==> src/rtl/cache_ctrl_fsm_if.sv <==
// Bundles the CPU, cache-array and main-memory handshakes of the cache
// sequencing controller.
//   slave  : controller view (cache_ctrl_fsm)
//   master : environment view (CPU, cache array, memory)
// Signals:
//   cpu_req/cpu_addr/cpu_ready/cpu_valid/cpu_data    CPU read channel
//   cache_addr/cache_hit/cache_rdata                 array lookup
//   cache_fill_en/cache_fill_data                    array line write
//   mem_req/mem_addr/mem_ack/mem_rvalid/mem_rdata    memory line fetch
//   hit_count/miss_count                             saturating perf counters
interface cache_ctrl_fsm_if;
  localparam int unsigned ADDR_W      = 15;
  localparam int unsigned LINE_ADDR_W = 13;
  localparam int unsigned WORD_W      = 32;
  localparam int unsigned LINE_W      = 4 * WORD_W;
  localparam int unsigned CNT_W       = 14;

  logic                   cpu_req;
  logic [ADDR_W-1:0]      cpu_addr;
  logic                   cpu_ready;
  logic                   cpu_valid;
  logic [WORD_W-1:0]      cpu_data;
  logic [ADDR_W-1:0]      cache_addr;
  logic                   cache_hit;
  logic [WORD_W-1:0]      cache_rdata;
  logic                   cache_fill_en;
  logic [LINE_W-1:0]      cache_fill_data;
  logic                   mem_req;
  logic [LINE_ADDR_W-1:0] mem_addr;
  logic                   mem_ack;
  logic                   mem_rvalid;
  logic [WORD_W-1:0]      mem_rdata;
  logic [CNT_W-1:0]       hit_count;
  logic [CNT_W-1:0]       miss_count;

  modport slave (
    input  cpu_req, cpu_addr, cache_hit, cache_rdata, mem_ack, mem_rvalid, mem_rdata,
    output cpu_ready, cpu_valid, cpu_data, cache_addr, cache_fill_en, cache_fill_data,
           mem_req, mem_addr, hit_count, miss_count
  );

  modport master (
    output cpu_req, cpu_addr, cache_hit, cache_rdata, mem_ack, mem_rvalid, mem_rdata,
    input  cpu_ready, cpu_valid, cpu_data, cache_addr, cache_fill_en, cache_fill_data,
           mem_req, mem_addr, hit_count, miss_count
  );
endinterface

==> src/rtl/cache_ctrl_fsm.sv <==
// Sequencing controller for a direct-mapped cache with 4-word lines.
// One CPU read in flight: 1-cycle tag lookup, hits returned directly; misses
// fetch the line word-serially from memory, write it to the array in one fill
// cycle and then return the requested word. Saturating hit/miss counters.
// Ports:
//   clk  clock, rising edge
//   rst  asynchronous active-high reset
//   bus  cache_ctrl_fsm_if.slave (CPU, array and memory handshakes, counters)
module cache_ctrl_fsm (
  input logic             clk,
  input logic             rst,
  cache_ctrl_fsm_if.slave bus
);
  localparam int unsigned ADDR_W     = 15;
  localparam int unsigned OFFSET_W   = 2;
  localparam int unsigned WORD_W     = 32;
  localparam int unsigned CNT_W      = 14;
  localparam int unsigned LINE_WORDS = 4;
  localparam logic [CNT_W-1:0] CNT_MAX = '1;

  typedef enum logic [2:0] {IDLE, LOOKUP, MEM_REQ, FILL, WRITE, RESP} stateT;

  stateT                             state, stateNext;
  logic [ADDR_W-1:0]                 addrReg, addrNext;
  logic [OFFSET_W-1:0]               beat, beatNext;
  logic [LINE_WORDS-1:0][WORD_W-1:0] line, lineNext;
  logic [CNT_W-1:0]                  hitCnt, hitNext, missCnt, missNext;
  logic [WORD_W-1:0]                 dataNext;
  logic                              readyNext, validNext, fillEnNext, memReqNext;

  // State and registered outputs; reset drops mem_req and discards any partial line.
  always_ff @(posedge clk or posedge rst) begin
    if (rst) begin
      state             <= IDLE;
      addrReg           <= '0;
      beat              <= '0;
      line              <= '0;
      hitCnt            <= '0;
      missCnt           <= '0;
      bus.cpu_ready     <= 1'b1;
      bus.cpu_valid     <= 1'b0;
      bus.cpu_data      <= '0;
      bus.cache_fill_en <= 1'b0;
      bus.mem_req       <= 1'b0;
    end else begin
      state             <= stateNext;
      addrReg           <= addrNext;
      beat              <= beatNext;
      line              <= lineNext;
      hitCnt            <= hitNext;
      missCnt           <= missNext;
      bus.cpu_ready     <= readyNext;
      bus.cpu_valid     <= validNext;
      bus.cpu_data      <= dataNext;
      bus.cache_fill_en <= fillEnNext;
      bus.mem_req       <= memReqNext;
    end
  end

  // Next state, datapath updates and next values of the registered outputs.
  always_comb begin
    stateNext = state;
    addrNext  = addrReg;
    beatNext  = beat;
    lineNext  = line;
    hitNext   = hitCnt;
    missNext  = missCnt;
    dataNext  = '0;

    unique case (state)
      IDLE: begin
        if (bus.cpu_req) begin
          addrNext  = bus.cpu_addr;
          stateNext = LOOKUP;
        end
      end
      LOOKUP: begin
        if (bus.cache_hit) begin
          dataNext  = bus.cache_rdata;
          hitNext   = (hitCnt == CNT_MAX) ? hitCnt : hitCnt + CNT_W'(1);
          stateNext = RESP;
        end else begin
          missNext  = (missCnt == CNT_MAX) ? missCnt : missCnt + CNT_W'(1);
          stateNext = MEM_REQ;
        end
      end
      MEM_REQ: begin
        if (bus.mem_ack) begin
          beatNext  = '0;
          stateNext = FILL;
        end
      end
      FILL: begin
        // Beats arrive in offset order; gaps just hold the beat counter.
        if (bus.mem_rvalid) begin
          lineNext[beat] = bus.mem_rdata;
          beatNext       = beat + OFFSET_W'(1);
          if (beat == OFFSET_W'(LINE_WORDS - 1)) stateNext = WRITE;
        end
      end
      WRITE: begin
        dataNext  = line[addrReg[OFFSET_W-1:0]];
        stateNext = RESP;
      end
      RESP: stateNext = IDLE;
      default: stateNext = IDLE;
    endcase

    // Strobes are registered, so they are keyed off the state being entered.
    readyNext  = (stateNext == IDLE);
    validNext  = (stateNext == RESP);
    fillEnNext = (stateNext == WRITE);
    memReqNext = (stateNext == MEM_REQ);
  end

  // In IDLE the array sees the incoming address so the lookup can start at accept.
  assign bus.cache_addr      = (state == IDLE) ? bus.cpu_addr : addrReg;
  assign bus.cache_fill_data = line;
  assign bus.mem_addr        = addrReg[ADDR_W-1:OFFSET_W];
  assign bus.hit_count       = hitCnt;
  assign bus.miss_count      = missCnt;
endmodule

==> src/flat_wrapper.sv <==
// flat-port wrapper written by rule: the top's interface ports become plain ports
module cache_ctrl_fsm_flat 
  (clk, rst, bus_cpu_req, bus_cpu_addr, bus_cache_hit, bus_cache_rdata, bus_mem_ack, bus_mem_rvalid, bus_mem_rdata, bus_cpu_ready, bus_cpu_valid, bus_cpu_data, bus_cache_addr, bus_cache_fill_en, bus_cache_fill_data, bus_mem_req, bus_mem_addr, bus_hit_count, bus_miss_count);
  cache_ctrl_fsm_if bus_i ();
  input logic clk;
  input logic rst;
  input wire logic [$bits(bus_i.cpu_req)-1:0] bus_cpu_req;
  input wire logic [$bits(bus_i.cpu_addr)-1:0] bus_cpu_addr;
  input wire logic [$bits(bus_i.cache_hit)-1:0] bus_cache_hit;
  input wire logic [$bits(bus_i.cache_rdata)-1:0] bus_cache_rdata;
  input wire logic [$bits(bus_i.mem_ack)-1:0] bus_mem_ack;
  input wire logic [$bits(bus_i.mem_rvalid)-1:0] bus_mem_rvalid;
  input wire logic [$bits(bus_i.mem_rdata)-1:0] bus_mem_rdata;
  output wire logic [$bits(bus_i.cpu_ready)-1:0] bus_cpu_ready;
  output wire logic [$bits(bus_i.cpu_valid)-1:0] bus_cpu_valid;
  output wire logic [$bits(bus_i.cpu_data)-1:0] bus_cpu_data;
  output wire logic [$bits(bus_i.cache_addr)-1:0] bus_cache_addr;
  output wire logic [$bits(bus_i.cache_fill_en)-1:0] bus_cache_fill_en;
  output wire logic [$bits(bus_i.cache_fill_data)-1:0] bus_cache_fill_data;
  output wire logic [$bits(bus_i.mem_req)-1:0] bus_mem_req;
  output wire logic [$bits(bus_i.mem_addr)-1:0] bus_mem_addr;
  output wire logic [$bits(bus_i.hit_count)-1:0] bus_hit_count;
  output wire logic [$bits(bus_i.miss_count)-1:0] bus_miss_count;
  assign bus_i.cpu_req = bus_cpu_req;
  assign bus_i.cpu_addr = bus_cpu_addr;
  assign bus_i.cache_hit = bus_cache_hit;
  assign bus_i.cache_rdata = bus_cache_rdata;
  assign bus_i.mem_ack = bus_mem_ack;
  assign bus_i.mem_rvalid = bus_mem_rvalid;
  assign bus_i.mem_rdata = bus_mem_rdata;
  assign bus_cpu_ready = bus_i.cpu_ready;
  assign bus_cpu_valid = bus_i.cpu_valid;
  assign bus_cpu_data = bus_i.cpu_data;
  assign bus_cache_addr = bus_i.cache_addr;
  assign bus_cache_fill_en = bus_i.cache_fill_en;
  assign bus_cache_fill_data = bus_i.cache_fill_data;
  assign bus_mem_req = bus_i.mem_req;
  assign bus_mem_addr = bus_i.mem_addr;
  assign bus_hit_count = bus_i.hit_count;
  assign bus_miss_count = bus_i.miss_count;
  cache_ctrl_fsm u_core (.clk(clk), .rst(rst), .bus(bus_i));
endmodule
==> config.mk <==
export PLATFORM = ihp-sg13g2
export DESIGN_NAME = cache_ctrl_fsm_flat
export DESIGN_NICKNAME = d
export VERILOG_FILES = /design/src/rtl/cache_ctrl_fsm_if.sv /design/src/rtl/cache_ctrl_fsm.sv /design/src/flat_wrapper.sv
export SDC_FILE = /design/constraint.sdc
export NUM_CORES = 1
export LEC_CHECK = 0
export ABC_AREA = 1
export CORE_MARGIN = 20
export CORE_UTILIZATION = 55
export DETAILED_ROUTE_END_ITERATION = 6
export DONT_BUFFER_PORTS = 1
export HOLD_SLACK_MARGIN = 0.1
export PLACE_DENSITY = 0.85
export REMOVE_ABC_BUFFERS = 1
export SLEW_MARGIN = 20
export SYNTH_ARGS = -nofsm -noshare
export SYNTH_HDL_FRONTEND = slang
export SYNTH_SLANG_ARGS = --single-unit
==> constraint.sdc <==
create_clock -name clk -period 6.2 [get_ports clk]
set_clock_uncertainty 0.05 [all_clocks]
set_input_delay 1.24 -clock clk [delete_from_list [all_inputs] [get_ports clk]]
set_output_delay 1.24 -clock clk [all_outputs]
set_load 0.005 [all_outputs]
After elaboration in Yosys (flattened, before gate mapping):

Index checks and enable logic that the tools add are counted.

* order comparisons: 3
* multiplexer cells: 17
* $add $sub $neg: 3
* bitwise gates (word level): 3
* eq/ne operators: 12
* reductions and logical operators: 9

Operators by type and width (count)
* $bwmux 128: 1
* $mux 32: 3
* $bmux 32 s2: 1
* $demux 32 s2: 1
* $pmux 32 s2: 1
* $add 14x1->14 const B: 2
* $eq 14x14->1 const B: 2
* $mux 15: 1
* $mux 3: 5
* $pmux 3 s5: 1
* $eq 3x2->1 const B: 3
* $eq 3x3->1 const B: 3
* $reduce_and 3->1: 3
* $logic_not 3->1: 2
* $lt 2x3->1 const B: 2
* $mux 2: 2
* $ne 2x2->1 const B: 2
* $pmux 2 s2: 1
* $reduce_and 2->1: 2
* $eq 3x1->1 const B: 1
* $not 1->1: 3
* $add 2x1->2 const B: 1
* $eq 2x2->1 const B: 1
* $ge 2x1->1 const B: 1
* other kinds (2): 2

* input bits: 85
* flip-flop bits (word level): 212
* word-level logic and storage cells: 61
* output and inout bits: 220

Longest topological paths before layout:

* depth in word-level cells: 5
* depth in mapped cells: 15
* gate-level depth less buffers: 14

Worst setup path before layout:

OpenSTA, ideal clock, no wires.

* path kind: input to output
* start point: in bus_cpu_addr[0]
* end point: out bus_cache_addr[0]
* stages: 2
* arrival: 1363 ps
* path slack: 3547 ps
* path buffers: 0
* cell sequence: inv_1 > o21ai_1

* word-level cells in the longest chain between the ends: 1

RTL lines
* start: declaration: line flat_wrapper.sv:8 `input wire logic [$bits(bus_i.cpu_addr)-1:0] bus_cpu_addr;`
* $mux 15: line cache_ctrl_fsm.sv:117 `assign bus.cache_addr = (state == IDLE) ? bus.cpu_addr : addrReg;`
* end: declaration: line flat_wrapper.sv:17 `output wire logic [$bits(bus_i.cache_addr)-1:0] bus_cache_addr;`

Every way passes these cells.

Worst setup path after layout:

* start point: in bus_cpu_addr[2]
* end point: out bus_cache_addr[2]

The elaborated chain is that of the path after synthesis.

==> metrics.cfg <==
[worst_hold_path]
hold_end = u_core.bus.cache_fill_data[5]
hold_depth = 2
hold_start = u_core.bus.cache_fill_data[5]
hp-class = flop to flop

[place]
postPlaceCellArea_um2 = 18100
place_inst = 1182
routabilityCongestion = 0.603
port_buffers = 0
dp_slack_ps = 3330
dp_hpwl_mm = 32.1

[global_route]
grtUsageTotal_pct = 10.9
grt-ovfl-total = 0
use_metal3_pct = 17.6
first_global_vias = 7746
use_metal4_pct = 0.101
grt_max_degree = 9
busiest_layer = Metal2
grtUsagemetal2_pct = 26.9
grt_pass1_wl_mm = 60.6
antenna_found_initial = 0

[floorplan]
tap_cells = 0
die_h_um = 220
dieArea_um2 = 48500
fp.coreArea_um2 = 31200
start_util_pct = 57.2
rows = 46
pin_count = 305
die_w_um = 220

[clock_network]
post-cts-setup-buffer-count = 0
clkTransAtPathRegs_ps = 30
cts_tree = done
clockBufferDepth = 3
clock_latency_ps = 300
cts_buffers = 32
cts_hold_buf = 0
post_cts_resized = 0
clock_tree.root_cell = buf_8
h-tree-depth = 2
cts_sinks = 212

[critical_path]
required_ps = 4910
critPathLaunchType = input pin
slowest_stage = o21ai_1
end_kind = output port
path_class = input pin to output port
worstReg2RegStart = u_core.state[1]
cp_cell_sequence = inv_1 > o21ai_1
critPathMaxFanout = 2
slowest_delay_ps = 140
cp_top_family = compound AO/OA/AOI/OAI gates
crit_buf_inv = 1
r2r_end = u_core.bus.cache_fill_data[47]
ff2ff_setup_slack_ps = 4130
r2r_cells = 12
cp.arrival_ps = 1410
cp.depth = 2

[route]
vias = 8207
drt_wl_total_mm = 40.5
antenna_left = 0
drc = 0
wire_per_inst_um = 33.3
drt_pass1_iterations = 5
vias_per_cell = 6.75
drtIter0Drc = 469

[finish]
layout_commonest_cell = o21ai_1
nFillCells = 1494
design_area_um2 = 19500
n_antenna_cell = 0
layout_common_cells = o21ai_1, dfrbpq_1, nand2_1
instances_no_fill = 1216
fin_nets = 1301
drive_above_1_share_pct = 4.19
syn_to_final_growth_pct = 9.15

[sta]
worstMarginPinSlew_ps = 280
drv_fanout = 0
drv_slew = 0
finalHoldViolCount = 0
rsz0062_at_grt = false
period_minus_slack_ps = 2700
period_share_pct = 43.6
timing.setup.tns_ps = 0
layout_setup_ws_ps = 3500
clock.fmax_mhz = 370
final-setup-viol-count = 0
maxSlewHeadroom_pct = 88.8

[run_status]
status = finished, final reports clean

[pwr]
power_density_nw_per_um2 = 243
leakage_nw = 862
finalPower_w = 0.00474
ir_worst_vdd_v = 0.00288

[synthesis]
ys_seq_area_share_pct = 58.2
ys_ff_latch = 212
avgSynthCellArea_um2 = 15.7
syn_area_um2 = 17800
synthesis.yosys.warnings = 1
yosys.cell_types.count = 19
netlist_instances = 1140

[flow_run]
drv_cap = 0

per-layer routing:
metal	wire (um)	part of all wire, %
Metal4	1820	4.5
Metal3	18800	46
Metal5	0	0
Metal2	19900	49
registers in the layout, indices dropped and copies added, names as in the netlist:
signal and flops:
u_core.bus.hit_count 14, u_core.bus.cpu_valid 1, u_core.bus.cache_fill_data 128, u_core.state 3, u_core.beat 2, u_core.addrReg 15
u_core.bus.mem_req 1, u_core.bus.cpu_data 32, u_core.bus.cache_fill_en 1, u_core.bus.miss_count 14, u_core.bus.cpu_ready 1
cell usage after synthesis, drive strengths merged:
| cell type | number | share of area (%) |
|---|---|---|
| o21ai | 258 | 13 |
| a21oi | 69 | 3.5 |
| and2 | 2 | 0.10 |
| xor2 | 8 | 0.65 |
| nand2 | 213 | 8.9 |
| nand3 | 79 | 4.0 |
| buf | 85 | 3.9 |
| dfrbpq | 212 | 58 |
| nor2b | 6 | 0.37 |
| xnor2 | 10 | 0.81 |
| nor3 | 7 | 0.48 |
| inv | 172 | 5.3 |
| nor2 | 19 | 0.77 |
layout make-up:
class	count	area, um^2	share of cell area [%]
inverters	172	938	4.82
flip-flops and latches	212	10400	53.3
multi-input cells	671	5830	29.9
clock inverters	1	10.9	0.0559
clock buffers	33	1390	7.13
repair buffers	127	922	4.73
logic make-up (layout without fill, tap and decap cells):
family | count (synthesis) | after routing | synth area share, %
compound gates | 327 | 327 | 16.6
simple gates | 326 | 326 | 14.6
buf+inv | 257 | 333 | 9.11
flops | 212 | 212 | 58.2
xor+xnor | 18 | 18 | 1.46
worst max path at each step:
stage,from,to,slack (ps)
CTS,bus_cpu_addr[12],bus_cache_addr[12],3500
global route,u_core.state[2],bus_cache_addr[0],3460
detailed placement,rst,u_core.bus.cache_fill_data[80],3330
finish,bus_cpu_addr[2],bus_cache_addr[2],3500
floorplan,rst,u_core.addrReg[0],1110
global placement,rst,u_core.bus.cache_fill_data[73],3380
where the power goes:
group          switching, W  total (W)  internal (W)
combinational      0.000549   0.000819      0.000271
clock              0.000381    0.00109      0.000713
sequential         0.000336    0.00282       0.00249
through the flow:
| step | hold WS, ps | utilization, % |
|---|---|---|
| after global placement | 267 | 57.9 |
| after global routing | 291 | 62.4 |
| after CTS | 281 | 62.4 |
| after floorplan | 236 | - |
| final | 272 | 62.4 |
| after detailed placement | 272 | 57.9 |
(Power assumes the default switching activity.)
